--- src/rtl/tuple_record_fifo_pkg.sv ---
// Shared record definitions for the tuple record FIFO.
// Holds the record typedef, the packed storage width and the
// pack/unpack helpers. In storage, b sits at bit 2 and a.a[0] sits at bits 1:0.
package tuple_record_fifo_pkg;

   localparam int RECORD_W = 3;

   typedef struct packed {
      logic [0:0][1:0] a;
   } rec_a_t;

   typedef struct packed {
      rec_a_t a;
      logic   b;
   } rec_t;

   function automatic logic [RECORD_W-1:0] pack_rec(input rec_t r);
      return {r.b, r.a.a[0]};
   endfunction

   function automatic rec_t unpack_rec(input logic [RECORD_W-1:0] w);
      rec_t r;
      r.a.a[0] = w[1:0];
      r.b      = w[2];
      return r;
   endfunction

endpackage

--- src/rtl/tuple_record_mem.sv ---
// Record storage for tuple_record_fifo: DEPTH x RECORD_W bits.
// Ports:
//   clk   - write clock
//   we    - write enable; waddr/wdata are captured on the rising edge
//   raddr - read address; rdata is combinational from the array
// The storage has no reset. The parent masks the outputs while the FIFO is empty.
module tuple_record_mem
   import tuple_record_fifo_pkg::*;
#(
   parameter int DEPTH = 4,
   parameter int AW    = $clog2(DEPTH)
) (
   input  logic                clk,
   input  logic                we,
   input  logic [AW-1:0]       waddr,
   input  logic [RECORD_W-1:0] wdata,
   input  logic [AW-1:0]       raddr,
   output logic [RECORD_W-1:0] rdata
);

   logic [RECORD_W-1:0] mem_q [DEPTH];

   always_ff @(posedge clk) begin
      if (we) mem_q[waddr] <= wdata;
   end

   assign rdata = mem_q[raddr];

endmodule

--- src/rtl/tuple_record_fifo.sv ---
// tuple_record_fifo: DEPTH-entry FIFO of {a.a[0][1:0], b} records.
// Ports:
//   CLK, ASYNCRESETN      - clock and asynchronous active-low reset
//   I_a_a__0_0, I_b       - incoming record fields
//   I_valid / I_ready     - upstream handshake (I_ready depends only on state)
//   O_a_a__0_0, O_b       - head record fields (0 while the FIFO is empty)
//   O_valid / O_ready     - downstream handshake
//   clr                   - synchronous flush; it takes priority over push and pop
//   count                 - current occupancy
// There is no bypass path. A pushed record appears at the outputs one cycle later.
module tuple_record_fifo
   import tuple_record_fifo_pkg::*;
#(
   parameter int DEPTH = 4
) (
   input  logic                     CLK,
   input  logic                     ASYNCRESETN,
   input  logic [1:0]               I_a_a__0_0,
   input  logic                     I_b,
   input  logic                     I_valid,
   output logic                     I_ready,
   output logic [1:0]               O_a_a__0_0,
   output logic                     O_b,
   output logic                     O_valid,
   input  logic                     O_ready,
   input  logic                     clr,
   output logic [$clog2(DEPTH):0]   count
);

   localparam int AW = $clog2(DEPTH);
   localparam int CW = AW + 1;

   logic [AW-1:0] wr_ptr_q, wr_ptr_d;
   logic [AW-1:0] rd_ptr_q, rd_ptr_d;
   logic [CW-1:0] count_q, count_d;
   logic          push, pop;
   logic [RECORD_W-1:0] wdata, rdata;
   rec_t          in_rec, head_rec;

   assign I_ready = (count_q < CW'(DEPTH));
   assign O_valid = (count_q != '0);
   assign count   = count_q;

   // A flush cancels any handshake in the same cycle.
   assign push = I_valid & I_ready & ~clr;
   assign pop  = O_valid & O_ready & ~clr;

   always_comb begin
      in_rec        = '0;
      in_rec.a.a[0] = I_a_a__0_0;
      in_rec.b      = I_b;
      wdata         = pack_rec(in_rec);
   end

   always_comb begin
      wr_ptr_d = wr_ptr_q;
      rd_ptr_d = rd_ptr_q;
      count_d  = count_q;
      if (clr) begin
         wr_ptr_d = '0;
         rd_ptr_d = '0;
         count_d  = '0;
      end else begin
         if (push) wr_ptr_d = wr_ptr_q + AW'(1);
         if (pop)  rd_ptr_d = rd_ptr_q + AW'(1);
         case ({push, pop})
            2'b10:   count_d = count_q + CW'(1);
            2'b01:   count_d = count_q - CW'(1);
            default: count_d = count_q;
         endcase
      end
   end

   always_ff @(posedge CLK or negedge ASYNCRESETN) begin
      if (!ASYNCRESETN) begin
         wr_ptr_q <= '0;
         rd_ptr_q <= '0;
         count_q  <= '0;
      end else begin
         wr_ptr_q <= wr_ptr_d;
         rd_ptr_q <= rd_ptr_d;
         count_q  <= count_d;
      end
   end

   tuple_record_mem #(.DEPTH(DEPTH), .AW(AW)) u_mem (
      .clk   (CLK),
      .we    (push),
      .waddr (wr_ptr_q),
      .wdata (wdata),
      .raddr (rd_ptr_q),
      .rdata (rdata)
   );

   // Storage has no reset, so the outputs must be masked while the FIFO is empty.
   always_comb begin
      head_rec   = unpack_rec(rdata);
      O_a_a__0_0 = O_valid ? head_rec.a.a[0] : 2'b00;
      O_b        = O_valid ? head_rec.b      : 1'b0;
   end

endmodule

--- config.mk ---
export PLATFORM = asap7
export DESIGN_NAME = tuple_record_fifo
export DESIGN_NICKNAME = d
export VERILOG_FILES = /design/src/rtl/tuple_record_fifo_pkg.sv /design/src/rtl/tuple_record_mem.sv /design/src/rtl/tuple_record_fifo.sv
export SDC_FILE = /design/constraint.sdc
export NUM_CORES = 1
export LEC_CHECK = 0
export BUFFER_PORTS_ARGS = -buffer_cell BUFx2_ASAP7_75t_R
export CORE_UTILIZATION = 56
export CORNER = TC
export DETAILED_ROUTE_END_ITERATION = 10
export GPL_ROUTABILITY_DRIVEN = 0
export PLACE_DENSITY = 0.79
export SYNTH_ARGS = -nofsm -noshare
export SYNTH_HDL_FRONTEND = slang
export SYNTH_SLANG_ARGS = --single-unit
--- constraint.sdc ---
# times in ps, capacitances in fF
create_clock -name CLK -period 387 [get_ports CLK]
set_clock_uncertainty 10 [all_clocks]
set_input_delay 38.7 -clock CLK [delete_from_list [all_inputs] [get_ports CLK]]
set_output_delay 38.7 -clock CLK [all_outputs]
set_load 1 [all_outputs]
# Word-level counts from Yosys, hierarchy flattened
# Memory sizes are Yosys's and may differ from the RTL's.
# Index checks and enable logic that the tools add are counted.
# totals
register_bits,7
latchBits,0
ramBits,12
rom_bits,0
inputBits,8
output_inout_bits,8
wordCells,30
memories,1
# op_classes
n_addsub,4
multipliers,0
div_mod_pow,0
n_lt_le_gt_ge,1
n_eq_ne,2
shifts,0
mux,10
n_bitwise,5
n_reduce_logical,4
# memory_table
name,depth,word_bits,read_ports,rd_clocked_by_memory_dff,write_ports,line_no,rtl
u_mem.mem_q,4,3,1,0,1,tuple_record_mem.sv:21,logic [RECORD_W-1:0] mem_q [DEPTH];
# ops
cell,count
2-bit 2-to-1 mux,5
3-bit case mux with 2 select lines,1
3-bit nonzero test,2
2-bit by 1-bit adder with 2-bit output (second input constant),2
1-bit AND,4
2-bit nonzero test,2
3-bit by 1-bit adder with 3-bit output (second input constant),1
3-bit < comparator (second input constant),1
1-bit 2-to-1 mux,3
3-bit 2-to-1 mux,1
3-bit by 1-bit subtractor with 3-bit output (second input constant),1
2-bit by 1-bit == test with 1-bit output (second input constant),1
2-bit == test (second input constant),1
1-bit NOT,1

# Logic depth before layout (Yosys ltp)
# logic_depth
word_depth,6
mapped_depth,7
depth_no_buf,7

# Modules after synthesis
# From an unflattened synthesis, not the netlist that was laid out.
# hier_totals
cells_unflattened,126
area_unflattened_um2,15.776
# modules_own_cells
mod,n_inst,cells_each,area_per_inst_um2,seq_area_each_um2
tuple_record_mem,1,71,8.573,3.499
tuple_record_fifo,1,55,7.203,2.654

# Worst setup path after synthesis
# No wires, ideal clock.
# synth_timing
path_kind,flip-flop to flip-flop
from,"register count_q[2], in the netlist count[2]"
to,"register count_q[2], in the netlist count[2]"
setup_time_ps,19.5
t_arrival_ps,290.7
t_required_ps,357.5
setup_slack_ps,66.7
stages_incl_launch_ff,8
n_path_buf,0
period_less_slack_ps,320.3
path_cell_list,DFFASRHQNx1 > AND3x4 > OR3x1 > OR2x2 > FAx1 > OR5x1 > OA211x2 > NOR2x2
# synth_via
elab_chain_cells,6
word_cells_on_any_way,13
classes_between,add/sub: 2; order compare: 1; eq/ne: 2; mux: 2; bitwise: 4; reduce/logical: 2
# synth_rtl
item,line_no,rtl
"start, declared",tuple_record_fifo.sv:35,"logic [CW-1:0] count_q, count_d;"
"start signal, assigned",tuple_record_fifo.sv:82,count_q <= count_d;
3-bit < comparator / 3-bit nonzero test (equally long branches),"tuple_record_fifo.sv:40, tuple_record_fifo.sv:41",
"1-bit AND, on equally long branches (2 in a row)","tuple_record_fifo.sv:45, tuple_record_fifo.sv:46",
2-bit by 1-bit == test with 1-bit output / 2-bit == test (equally long branches),tuple_record_fifo.sv:66,"case ({push, pop})"
3-bit case mux with 2 select lines,tuple_record_fifo.sv:66,
3-bit 2-to-1 mux,tuple_record_fifo.sv:59,if (clr) begin
# Parallel ways exist; a longest one is shown, timed or not.
# A chain may end at the register's enable or synchronous reset.

# Worst setup path in the final report
# layout_timing
from,"register count_q[0], in the netlist count[0]"
to,"register count_q[2], in the netlist count[2]"
# Same word-level chain as after synthesis.

==> impl_metrics.toml <==
[synth]
synth_area_sq_um = 15.2
ys_ff_latch = 19
ys_async_sr_fraction_pct = 36.8
synth_top_area_share_pct = 23.0
ys_seq_area_share_pct = 40.4
synth_area_per_cell_sq_um = 0.131
yosys.area.top_type = "DFFHQNx1"
synth_warnings = 1
synthDistinctLibCells = 28
ys.flop_type = "DFFHQNx1"
synthCells = 116
yosysMostFrequentCell = "NAND2x1"
synth_area_leaders = "DFFHQNx1 (23%), DFFASRHQNx1 (17%), NAND2x1 (12%)"
ys_top_cells_by_count = "NAND2x1 (21), OA21x2 (16), INVx1 (15), DFFHQNx1 (12)"

[floorplan]
row_count = 19
io-pin-count = 16
core_area_sq_um = 26.6
die_w_microns = 7.22
fp.dieArea_sq_um = 52.1
die_y_microns = 7.22
start_util_pct = 57.3

[clocking]
cts_buffers = 3
cts_tree = "built"
insertion_delay_ps = 46
cts_buffer_depth = 2
clock_sinks = 19
cts_htree_levels = 1
cts_root_buf = "BUFx2"
clkTransAtPathRegs_ps = 34
cts_resized = 0

[critical_path]
crit_chain = "AND3x4 -> OR3x1 -> OR2x2 -> FAx1 -> OR5x1 -> OA211x2 -> NOR2x2"
cp.depth = 7
r2r_cells = 7
reg2reg_to = "count[2]$_DFFE_PN0P_"
critPathMaxStageDelay_ps = 87
cpLargestDelayFamily = "simple AND/OR/NAND/NOR gates"
path_buf_inv = 0
critPathSlowestCell = "DFFASRHQNx1"
arrival_ps = 358
endpoint_kind = "flip-flop"
cp.required_ps = 410
path_max_fanout = 5
rrSetupSlack_ps = 52
critPathLaunchType = "flip-flop"
critPathKind = "flip-flop to flip-flop"
r2r-start = "count[0]$_DFFE_PN0P_"

[route]
wirelength_microns = 249
routed-wl-m3_microns = 117
first_iter_violations = 20
postRouteAntennaNets = 0
wl_m4_microns = 23
drc = 0
vias = 1071
first_pass_iters = 2
vias_per_cell = 6.02
m2Wirelength_microns = 94
avgRoutedWirePerCell_microns = 1.40

[sta]
finalHoldViolations = 0
final_max_slew_viol_count = 0
setup_viol = 0
fmax_mhz = 2990
worstMarginPinSlew_ps = 128
whs_ps = 2.93
period_share_pct = 86.5
slew_headroom_pct = 60.1
rsz0062_at_grt = "false"
finalCriticalPeriod_ps = 335
finalSetupTns_ps = 0

[finish]
syn2layout_area_growth_pct = 18.5
fill_cells = 149
layoutNonFillerInstCount = 178
drive_gt1_share_pct = 42.9
nNetsFinal = 150
diodes = 0

[placed_design]
hpwlAfterDp_microns = 190
dpl.cell_count = 171
io_buffers = 15

[pwr]
power_density_nw_per_um2 = 12600
p_total_uw = 228
p_leak_uw = 0.0134
vdd_ir_drop_max_mv = 5.90

[run_status]
outcome = "completed"

[flow_run]
drv_cap = 0

[global_route]
grt_max_degree = 16
grt-ovfl-total = 0
track_usage_pct = 6.41
grt_pass1_wl_microns = 422
first_global_vias = 999

[min_path]
hold_path_class = "primary input to async pin"
-- report_power, final --
group	switching (uW)	internal (uW)	leakage (uW)
Sequential	19.7	81.7	0.00376
Combinational	33.8	55.3	0.00915
Clock	18.3	18.8	0.000512
Total	71.8	156	0.0134
-- state kept, by name, indices dropped and copies added (netlist names) --
register,flops
wr_ptr_q,2
u_mem.mem_q,12
count,3
rd_ptr_q,2
-- layout make-up --
type | instances | area (sq um) | area share (%)
multi-input cells | 75 | 7.96 | 44.1
flip-flops and latches | 19 | 6.15 | 34.1
repair buffers | 18 | 1.31 | 7.27
well taps | 38 | 1.11 | 6.14
inverters | 17 | 0.787 | 4.36
clock buffers | 4 | 0.423 | 2.34
tie cells | 7 | 0.306 | 1.70
-- timing repair --
item                      in CTS  in global routing
hold buffers                   3                  0
setup buffers                  0                  0
hold endpoints to repair       8                  0
-- how the worst max path moves through the flow --
stage | startpoint | to | slack (ps)
after detailed placement | count[2]$_DFFE_PN0P_ | count[2]$_DFFE_PN0P_ | 56
after global placement | count[2]$_DFFE_PN0P_ | count[2]$_DFFE_PN0P_ | 63
after global routing | count[0]$_DFFE_PN0P_ | count[2]$_DFFE_PN0P_ | 46
final | count[0]$_DFFE_PN0P_ | count[2]$_DFFE_PN0P_ | 52
after CTS | count[2]$_DFFE_PN0P_ | count[2]$_DFFE_PN0P_ | 53
after floorplan | count[2]$_DFFE_PN0P_ | count[2]$_DFFE_PN0P_ | 67
-- kinds of logic (layout without fill, tap and decap cells) --
| logic type | Yosys count | count (layout) | synth area share (%) |
|---|---|---|---|
| buffers and inverters | 21 | 39 | 7.08 |
| adders and majority gates | 1 | 1 | 1.34 |
| other | 1 | 7 | 0.287 |
| xor gates and xnor gates | 5 | 5 | 5.45 |
| and+or+nand+nor | 41 | 41 | 25.9 |
| AOI/OAI and AO/OA | 28 | 28 | 19.5 |
| DFF | 19 | 19 | 40.4 |
-- placed cells by master, fill, tap and decap left out --
| master | instances |
|---|---|
| INVx2 | 1 |
| AND2x2 | 6 |
| FAx1 | 1 |
| AND2x4 | 1 |
| INVx3 | 1 |
| OR5x1 | 3 |
| INVx1 | 15 |
| TIEHIx1 | 7 |
| OR3x1 | 1 |
| AND3x4 | 1 |
| XNOR2x2 | 2 |
| AOI21x1 | 1 |
| OA211x2 | 7 |
| OA21x2 | 16 |
| NOR2x2 | 1 |
| DFFHQNx1 | 12 |
| AND3x1 | 2 |
| NAND2x1 | 21 |
| DFFASRHQNx1 | 7 |
| AO21x1 | 2 |
| XOR2x2 | 1 |
| XNOR2x1 | 2 |
| NOR2x1 | 1 |
| BUFx10 | 1 |
| OR2x2 | 1 |
| OR4x1 | 3 |
| AO32x1 | 1 |
| BUFx2 | 21 |
| OAI21x1 | 1 |
-- metrics by stage --
step	instance area (sq um)	setup slack, ps	utilization [%]
detailed placement	17.4	55.7	65.5
finish	18.1	52.4	67.9
CTS	18.1	53.1	67.9
global route	18.1	46.2	67.9
floorplan	15.5	66.7	-
global placement	17.4	63.4	65.5
-- worst min-delay path: stages --
cell and delay (ps):
BUFx2 13, BUFx2 16, BUFx2 27
-- per-layer routing --
| metal | track usage (%) | up-vias | share of wire, % |
|---|---|---|---|
| M7 | 0 | - | 0 |
| M6 | 0 | 0 | 0 |
| M5 | 2.68 | 0 | 5.2 |
| M4 | 1.97 | 14 | 9.2 |
| M3 | 12.3 | 66 | 47 |
| M2 | 14.6 | 572 | 38 |
| M1 | - | 419 | - |
Power figures use the tool's default switching activity.
